`config.mk`:
```
export PLATFORM = asap7
export DESIGN_NAME = bitwise_decoder
export DESIGN_NICKNAME = d
export VERILOG_FILES = /design/src/rtl/bitwise_decoder.sv
export SDC_FILE = /design/constraint.sdc
export NUM_CORES = 1
export LEC_CHECK = 0
export BUFFER_PORTS_ARGS = -buffer_cell BUFx2_ASAP7_75t_R
export CAP_MARGIN = 20
export CORE_MARGIN = 2.5
export CORE_UTILIZATION = 30
export CORNER = BC
export CTS_CLUSTER_SIZE = 8
export DETAILED_ROUTE_END_ITERATION = 6
export SETUP_SLACK_MARGIN = 10.0
export SYNTH_ARGS = -nofsm -noshare
export SYNTH_HDL_FRONTEND = slang
export SYNTH_SLANG_ARGS = --single-unit
```
`constraint.sdc`:
```
# times in ps, capacitances in fF
create_clock -name clk_in -period 290 [get_ports clk_in]
set_clock_uncertainty 10 [all_clocks]
set_input_delay 14.5 -clock clk_in [delete_from_list [all_inputs] [get_ports clk_in]]
set_output_delay 14.5 -clock clk_in [all_outputs]
set_load 10 [all_outputs]
```
`src/rtl/bitwise_decoder.sv`:
```
// Recovers operand bits (a, b) from 8-bit operator result vectors and packs them into WORD_W-bit words.
// Optional BITWISE_DEC_ERRCNT_EN builds a saturating 16-bit count of rejected vectors.
module bitwise_decoder #(
    parameter int WORD_W = 8
) (
    input  logic              clk_in,
    input  logic              rst_in,
    input  logic [7:0]        y_vec_in,
    input  logic              y_valid_in,
    output logic              y_ready_out,
    input  logic              flush_in,
    output logic [WORD_W-1:0] a_word_out,
    output logic [WORD_W-1:0] b_word_out,
    output logic              word_valid_out,
    input  logic              word_ready_in,
    output logic              err_out,
    output logic [15:0]       err_cnt_out
);
    localparam int CW = $clog2(WORD_W + 1);

    typedef enum logic {COLLECT, HOLD} state_t;

    state_t            state_q, state_d;
    logic [CW-1:0]     bit_cnt_q, bit_cnt_d;
    logic [WORD_W-1:0] a_sh_q, a_sh_d, b_sh_q, b_sh_d;
    logic [WORD_W-1:0] a_word_q, a_word_d, b_word_q, b_word_d;
    logic              err_q, err_d;

    logic              dec_a, dec_b, good, accept;
    logic [7:0]        exp_vec;
    logic [WORD_W-1:0] a_ins, b_ins;

    always_comb begin
        dec_a   = y_vec_in[7];
        dec_b   = dec_a ? y_vec_in[0] : y_vec_in[1];
        exp_vec = {dec_a, ~(dec_a | dec_b), ~(dec_a & dec_b), ~dec_a,
                   ~(dec_a ^ dec_b), dec_a ^ dec_b, dec_a | dec_b, dec_a & dec_b};
        good    = (exp_vec == y_vec_in);

        y_ready_out = (state_q == COLLECT) ? ~flush_in : (word_ready_in & ~flush_in);
        accept      = y_valid_in & y_ready_out;

        a_ins = a_sh_q;
        b_ins = b_sh_q;
        for (int i = 0; i < WORD_W; i++) begin
            if (bit_cnt_q == CW'(i)) begin
                a_ins[i] = dec_a;
                b_ins[i] = dec_b;
            end
        end

        state_d   = state_q;
        bit_cnt_d = bit_cnt_q;
        a_sh_d    = a_sh_q;
        b_sh_d    = b_sh_q;
        a_word_d  = a_word_q;
        b_word_d  = b_word_q;
        err_d     = accept & ~good;

        if (state_q == HOLD && word_ready_in)
            state_d = COLLECT;

        if (flush_in && state_q == COLLECT) begin
            bit_cnt_d = '0;
            a_sh_d    = '0;
            b_sh_d    = '0;
        end

        // accept implies ~flush_in, so this never collides with the flush above
        if (accept && good) begin
            if (bit_cnt_q == CW'(WORD_W - 1)) begin
                a_word_d  = a_ins;
                b_word_d  = b_ins;
                bit_cnt_d = '0;
                a_sh_d    = '0;
                b_sh_d    = '0;
                state_d   = HOLD;
            end else begin
                bit_cnt_d = bit_cnt_q + CW'(1);
                a_sh_d    = a_ins;
                b_sh_d    = b_ins;
            end
        end
    end

    always_ff @(posedge clk_in or posedge rst_in) begin
        if (rst_in) begin
            state_q   <= COLLECT;
            bit_cnt_q <= '0;
            a_sh_q    <= '0;
            b_sh_q    <= '0;
            a_word_q  <= '0;
            b_word_q  <= '0;
            err_q     <= 1'b0;
        end else begin
            state_q   <= state_d;
            bit_cnt_q <= bit_cnt_d;
            a_sh_q    <= a_sh_d;
            b_sh_q    <= b_sh_d;
            a_word_q  <= a_word_d;
            b_word_q  <= b_word_d;
            err_q     <= err_d;
        end
    end

`ifdef BITWISE_DEC_ERRCNT_EN
    logic [15:0] err_cnt_q;

    always_ff @(posedge clk_in or posedge rst_in) begin
        if (rst_in)
            err_cnt_q <= '0;
        else if (err_d && err_cnt_q != 16'hFFFF)
            err_cnt_q <= err_cnt_q + 16'd1;
    end

    assign err_cnt_out = err_cnt_q;
`else
    assign err_cnt_out = 16'h0000;
`endif

    assign a_word_out     = a_word_q;
    assign b_word_out     = b_word_q;
    assign word_valid_out = (state_q == HOLD);
    assign err_out        = err_q;

endmodule

```
* Yosys cells after proc, flatten, opt, wreduce, memory -nomap -nowiden
Cells that the tools add are included.
Widths: inputs -> output; s select.
** Storage, ports and cells
- Register bits after elaboration :: 38
- Input port bits :: 13
- Output and inout port bits :: 35
** Cells by class
- Add/subtract/negate cells :: 1
- Equality and inequality tests :: 8
- Mux-type cells :: 29
- Bitwise gates (word level) :: 13
- Reduce and logical (&&, ||, !) cells :: 6
** Operator list (number)
- $mux 8 :: 5
- $mux 1 :: 21
- $eq 4x3->1 const B :: 4
- $mux 4 :: 3
- $eq 4x2->1 const B :: 2
- $eq 7x7->1 :: 1
- $not 1->1 :: 7
- $add 4x1->4 const B :: 1
- $and 1x1->1 :: 4
- $eq 4x1->1 const B :: 1
- $logic_not 4->1 :: 1
- $logic_and 1x1->1 :: 3
- $reduce_and 2->1 :: 1
- $reduce_bool 2->1 :: 1
- $or 1x1->1 :: 1
- $xor 1x1->1 :: 1

* Logic depth before layout (Yosys ltp)
Gate-level depths: netlist of the first run.
- Depth after elaboration :: 6
- Mapped depth :: 10

* Worst setup path before layout of the first run
No wires, ideal clock.
- Kind :: register to register
- Start :: reg state_q (netlist: word_valid_out)
- End :: reg a_sh_q[0]
- Library setup time :: 15.6 ps
- Arrival :: 205.8 ps
- Slack :: 58.6 ps
- Cell stages (with the launch flop) :: 10
- Clock period less this slack :: 231.4 ps
- Path through :: DFFASRHQNx1 NOR2x1 NOR2x1 NAND2x1 AO221x1 BUFx6f OR2x2 BUFx6f BUFx12f OAI22x1
** Between the ends
- Word-level cells in the longest chain between the ends :: 4
- Elaborated cells between the ends (all ways) :: 7
** RTL lines
- from (decl) :: line 23 : state_t state_q, state_d;
- from (signal assigned) :: line 96 : state_q <= state_d;
- $mux 1 * :: line 40 : y_ready_out = (state_q == COLLECT) ? ~flush_in : (word_ready_in & ~flush_in);
- via y_ready_out :: line 10 : output logic y_ready_out,
- $and 1x1->1 * :: line 41 : accept = y_valid_in & y_ready_out;
- $logic_and 1x1->1 * :: line 70 : if (accept && good) begin
- $mux 8 or $reduce_bool 2->1 (tied branches)
- to (signal assigned) :: line 98 : a_sh_q <= a_sh_d;
- to (decl) :: line 25 : logic [WORD_W-1:0] a_sh_q, a_sh_d, b_sh_q, b_sh_d;
Mark *: on every way through the listed nets, which the timed path passes. The rest lies on a longest branch.
A chain may end at the register's enable or synchronous reset.

* Final worst setup path of the first run
- Start :: reg bit_cnt_q[2]
- End :: reg b_sh_q[0]
** Between the ends
- Word-level cells in the longest chain between the ends :: 4
- Elaborated cells between the ends (all ways) :: 5
** RTL lines
- from (decl) :: line 24 : logic [CW-1:0] bit_cnt_q, bit_cnt_d;
- from (signal assigned) :: line 97 : bit_cnt_q <= bit_cnt_d;
- $logic_not 4->1 :: line 46 : if (bit_cnt_q == CW'(i)) begin
- $mux 1 :: line 46
- $mux 8 * :: line 71 : if (bit_cnt_q == CW'(WORD_W - 1)) begin
- $mux 8 * :: line 70
- to (signal assigned) :: line 99 : b_sh_q <= b_sh_d;
- to (decl) :: line 25
Mark *: on every way between the ends. The rest lies on a longest branch, timed or not.

==> results.md, run 1 <==
- DIE AREA: about 230 um^2
- Clock Power Share: 39.5%
- Final instance area: between 30 and 40 um^2
- Dpl cell area: roughly 34 um^2
- Period utilization: ~80%
- Power Dens Cells: just over 8000 nW/um^2
- Std-Cell Rows: 36
- Via Count: roughly 2000
- VDD IR max: 2.269 mV
- Required @ worst endpoint: roughly 310 ps
- Final setup margin: about 54 ps
- Slew Viols, Final: 0
- M4 WL: approximately 60 um
- DPL Wire Length: roughly 500 um
- Detailed-routing wirelength on M2: between 200 and 250 um
- Clock-pin slew on the worst setup and hold paths: between 20 and 25 ps
- Ratio of cells with drive above 1 in the final layout: 26.12%
- Area fraction of the dominant cell type after synthesis: approximately 45%
- Routability Congestion: around 0.53
- Final Hold Fails: 0
- Final ANT Viol Nets: 0
- Latest clock arrival within the worst-skew pair: around 39 ps
- Nets: 303
- Fmax: between 4000 and 5000 MHz
- Cell internal pwr: around 0.19 mW
- CTS-repair resized insts: 0
- Die X: between 15 and 20 um
- WL/cell: roughly 1.7 um
- Async set or reset register ratio after synthesis: 100.0%
- Largest net degree at the start of global routing: 20
- Initial Util: about a third
- Reg2Reg Setup Slack: between 50 and 60 ps
- Worst-margin pin slew: 119.7 ps
- Syn Area/Cell: ~0.14 um^2
- Routed vias/inst: approximately 5.5
- Most frequent cells in the layout: 45 x BUFx2, 36 x DFFASRHQNx1, 36 x TIEHIx1
- Vias in the first global route: ~1900
- CTS Buf Count: 5
- RSZ-0062 raised after global routing: no
- CP startpoint kind: flop
- Cell taking the most area after synthesis: DFFASRHQNx1
- Sink Count: 36
- GRT Total Usage: 3.351%
- Logic gate share of total power: between 10% and 20%
- Max-slew headroom: between 60% and 70%
- Sequential Power Share: between 40% and 50%
- Ys Warns: 1
- Layout overhead on the synthesized area: 17.57%
- Yosys cell types: 28
- # Max-Cap Violations: 0
- P_sw: between 0.1 and 0.15 mW
- DRC viols: 0
- Minimum clock period: roughly 240 ps
- Most common cell after layout, fill and taps aside: BUFx2
- WL M3: about 300 um
- Synth Register Bits: 36
- Sequential share of the synthesized area: 44.81%
- Max H-tree Level: 2
- Iteration-0 DRC Markers: 50
- Sw frac: between 30% and 40%
- First-pass GRT wire length: approximately 980 um
- CTS tree: built
- CTS root buffer: BUFx2
- Main synth FF type: DFFASRHQNx1
- Grt total ovfl: 0
- IO Port Bufs: 31
- Worst hold path type: input port to async pin
- Die height: between 15 and 20 um
- Endpoint class of the critical path: flop
- Pre-CTS WS: 42.16 ps
- Status: complete, no violations
- P_leak: around 18 nW
- Synth area leaders: DFFASRHQNx1 45%, OAI22x1 6.7%, BUFx2 5.5%
- Final Setup Violations: 0
- Synth Instances: between 200 and 250
- Core ar.: between 90 and 100 um^2
- WL final: slightly above 600 um
- CP max FO: 18
- Detailed-router iteration count before antenna repair: 2
- WS Path Type: flop to flop
- Number of inserted diodes: 0
- Synth Cell Area: a little over 30 um^2
- CP arrival: ~250 ps
- Setup Total Neg Slack: 0 ps
- I/O pin total: between 40 and 50
- Max Buffers Root-to-Sink: 2
## cells in the mapped netlist, types with 2 or more instances
cell	n
OR4x1	2
BUFx2	23
OR3x1	14
OA21x2	13
AND5x1	3
NOR2x1	11
AOI21x1	10
OAI21x1	9
OR2x2	4
AND2x2	6
DFFASRHQNx1	36
AND4x1	2
OAI22x1	14
NAND2x1	9
BUFx3	2
INVx1	33
AND3x1	3
AO21x1	15
BUFx6f	4
## path summary, 6_finish.rpt
kind	start	end	depth (start not counted)
max in group asynchronous	rst_in	bit_cnt_q[1]	4
max	bit_cnt_q[2]	b_sh_q[0]	6
min in group clk_in	y_vec_in[1]	b_word_out[7]	4
max reg2reg	bit_cnt_q[2]	b_sh_q[0]	6
min reg2reg	a_sh_q[6]	a_sh_q[6]	1
min	rst_in	b_word_out[6]	3
## sequential cells by signal, indices dropped and copies added, names as in the netlist
signal and count:
bit_cnt_q 4, a_word_out 8, b_sh_q 7, a_sh_q 7
err_out 1, word_valid_out 1, b_word_out 8
## power by group through the flow
stage | registers (mW) | clock network, mW | logic [mW]
final | 0.127 | 0.117 | 0.0520
after global routing | 0.127 | 0.125 | 0.0546
after CTS | 0.127 | 0.118 | 0.0518
after detailed placement | 0.131 | 0 | 0.0494
after global placement | 0.131 | 0 | 0.0493
after floorplan | 0.131 | 0 | 0.0474
## final cells by class
cell class,instances,area [um^2]
well taps,72,2.100
flip-flops and latches,36,13.65
fillers,517,61.29
repair buffers,41,3.018
clock inverters,1,0.07290
clock buffers,7,0.6707
tie cells,52,2.274
inverters,34,1.531
multi-input cells,120,12.50
## what timing repair did
item / in CTS / in global routing
setup buffers: 0 / 0
hold endpoints to repair: 22 / 0
hold buffers: 8 / 0
## metrics by stage
stage	hold WS [ps]	instances	util, %	power [mW]
after floorplan	3.285	272	-	0.1784
after global placement	17.17	347	35.51	0.1804
after detailed placement	17.43	347	35.51	0.1805
after CTS	3.402	363	36.88	0.2962
after global routing	2.370	363	36.88	0.3068
final	0.1735	363	36.88	0.2953
## logic make-up (layout without fill, tap and decap cells)
| family | Yosys count | after routing | share of synthesized area, % |
|---|---|---|---|
| buffers and inverters | 64 | 83 | 13.88 |
| xor gates and xnor gates | 1 | 1 | 0.5266 |
| other | 2 | 52 | 0.2872 |
| AOI/OAI and AO/OA | 63 | 63 | 23.55 |
| DFF | 36 | 36 | 44.81 |
| and+or+nand+nor | 56 | 56 | 16.95 |
## metal layers
layer | vias up | track usage, % | share of wire (%)
M2 | 1087 | 6.713 | 38
M6 | 0 | 0 | 0
M4 | 32 | 2.037 | 9.7
M3 | 88 | 6.561 | 48
M5 | 0 | 1.054 | 3.9
M1 | 797 | - | -
M7 | - | 0 | 0
## critical path: stages, from the launching register on
cell         delay (ps)
DFFASRHQNx1          64
INVx1                15
NAND2x1              19
OR2x2                41
INVx1                10
OR2x2                38
OAI22x1              19
(Power assumes the default switching activity.)
==> inputs of run 2 (changes only) <==
- clock period: 290 -> 210 ps (I/O delays scaled with it)
==> results.md, run 2 (same netlist as run 1, synthesis figures left out) <==
- Status: complete, no violations
- Period utilization: 92.80% (+11 points)
- Final Setup Violations: 0 (unchanged)
- VDD IR max: 2.667 mV (+18%)
- Pre-CTS WS: 3.935 ps (-38.23 ps)
- CP max FO: 6 (-12)
- WS Path Type: flop to flop
- M4 WL: 66 um (+10%)
- Final Hold Fails: 0 (unchanged)
- Slew Viols, Final: 0 (unchanged)
- Fmax: 5131 MHz (+21%)
- Latest clock arrival within the worst-skew pair: 39 ps (about the same)
- Total power: 0.4175 mW (+41%)
- # Max-Cap Violations: 0 (unchanged)
- Routability Congestion: 0.5411 (+2.8%)
- IO Port Bufs: 31 (unchanged)
- Ratio of cells with drive above 1 in the final layout: 31.85% (+5.7 points)
- Vias in the first global route: 1992 (+3.4%)
- Max Buffers Root-to-Sink: 2 (unchanged)
- Max-slew headroom: 72.88% (+10 points)
- DPL Wire Length: 500.8 um (+0.76%)
- P_leak: 21.98 nW (+22%)
- Largest net degree at the start of global routing: 37 (+85%)
- CP startpoint kind: flop
- RSZ-0062 raised after global routing: yes
- Grt total ovfl: 0 (unchanged)
- Final ANT Viol Nets: 0 (unchanged)
- WL final: 644 um (+4.2%)
- Iteration-0 DRC Markers: 34 (-32%)
- Die X: 15.08 um (unchanged)
- Routed vias/inst: 5.642 (+2.2%)
- Most frequent cells in the layout: 46 x BUFx2, 36 x DFFASRHQNx1, 36 x TIEHIx1
- CTS root buffer: BUFx2
- Most common cell after layout, fill and taps aside: BUFx2
- Std-Cell Rows: 36 (unchanged)
- Core ar.: 97.10 um^2 (unchanged)
- Worst hold path type: input port to flop
- Detailed-router iteration count before antenna repair: 2 (unchanged)
- Via Count: 2178 (+8.7%)
- First-pass GRT wire length: 999 um (+1.6%)
- Endpoint class of the critical path: flop
- CP arrival: 211 ps (-40 ps)
- Nets: 326 (+7.6%)
- CTS tree: built
- Minimum clock period: 194.9 ps (-40.96 ps)
- Sink Count: 36 (unchanged)
- Worst-margin pin slew: 86.78 ps (-32.88 ps)
- Initial Util: 31.37% (unchanged)
- I/O pin total: 48 (unchanged)
- GRT Total Usage: 3.390% (+0.038 points)
- Power Dens Cells: 10870 nW/um^2 (+32%)
- DRC viols: 0 (unchanged)
- DIE AREA: 227.3 um^2 (unchanged)
- Fin util: 39.56% (+2.7 points)
- Die height: 15.08 um (unchanged)
- Number of inserted diodes: 0 (unchanged)
- Required @ worst endpoint: 227 ps (-79 ps)
- Detailed-routing wirelength on M2: 245 um (+3.4%)
- Clock-pin slew on the worst setup and hold paths: 25 ps (about the same)
- Placed Cells: 364 (+4.9%)
- Non-Filler Instances: 386 (+6.3%)
- Max H-tree Level: 2 (unchanged)
- Final setup margin: 15.11 ps (-39.04 ps)
- WL M3: 307 um (+4.1%)
- Filler cells: 512 (-0.97%)
- CTS Buf Count: 5 (unchanged)
- Layout overhead on the synthesized area: 26.14%
- WL/cell: 1.668 um (-2.0%)
## run 2: changes by cell type in the layout (fill, tap and decap cells not counted), sizes merged
cell / previous run / this run
BUF: 48 / 71
## run 2: path summary, 6_finish.rpt
path / start / to / slack (ps) / cells past startpoint
hold reg to reg: b_sh_q[0] / b_sh_q[0] / 28 / 1
max in group asynchronous: rst_in / bit_cnt_q[2] / 156 / 5
setup reg to reg: word_valid_out / b_word_out[5] / 15 / 8
min in group asynchronous: rst_in / a_word_out[5] / 8 / 5
setup / recovery: word_valid_out / b_word_out[5] / 15 / 8
hold / removal: y_vec_in[0] / b_word_out[7] / 2 / 4
## run 2: metrics by stage
step	setup TNS (ps)	hold slack [ps]	cell area, um^2
4_1_cts	0	1.539	38.17
3_3_place_gp	0	12.78	36.44
3_5_place_dp	0	13.30	36.44
6_report	0	1.999	38.42
2_1_floorplan	-50.82	-0.7149	32.76
5_1_grt	0	0.9757	38.42
## run 2: per-layer routing
metal | global-route usage [%] | vias up | share of wire [%]
M7 | 0 | - | 0
M6 | 0 | 0 | 0
M2 | 7.150 | 1184 | 38
M3 | 6.327 | 115 | 48
M4 | 2.002 | 34 | 10
M5 | 1.125 | 2 | 3.9
M1 | - | 843 | -
## run 2: cell type report
type,count,area [um^2],area share [%]
flip-flops and latches,36,13.65,35.52
clock buffers,7,0.7144,1.860
inverters,34,1.531,3.985
repair buffers,64,5.526,14.38
well taps,72,2.100,5.465
tie cells,52,2.274,5.920
multi-input cells,120,12.55,32.68
clock inverters,1,0.07290,0.1898
## run 2: worst max-delay path, cell delays in order (launching register included)
cell	delay (ps)
DFFASRHQNx1	48
NOR2x1	16
NOR2x2	10
NAND2x1	6
AO221x1	29
BUFx6f	20
BUFx6f	15
OA21x2	18
AOI21x1	9
## run 2: timing repair
action	in CTS	in global routing
endpoints found under the setup margin	18	22
pin swaps	1	5
resized for setup	0	4
hold buffers	10	0
setup buffers	1	1
hold endpoints to repair	42	0
gates cloned	1	1
## run 2: report_power, final
part           switching (mW)  internal, mW  total (mW)
clock network          0.0877        0.0774       0.165
logic                  0.0577        0.0197      0.0774
registers            0.000606         0.174       0.175
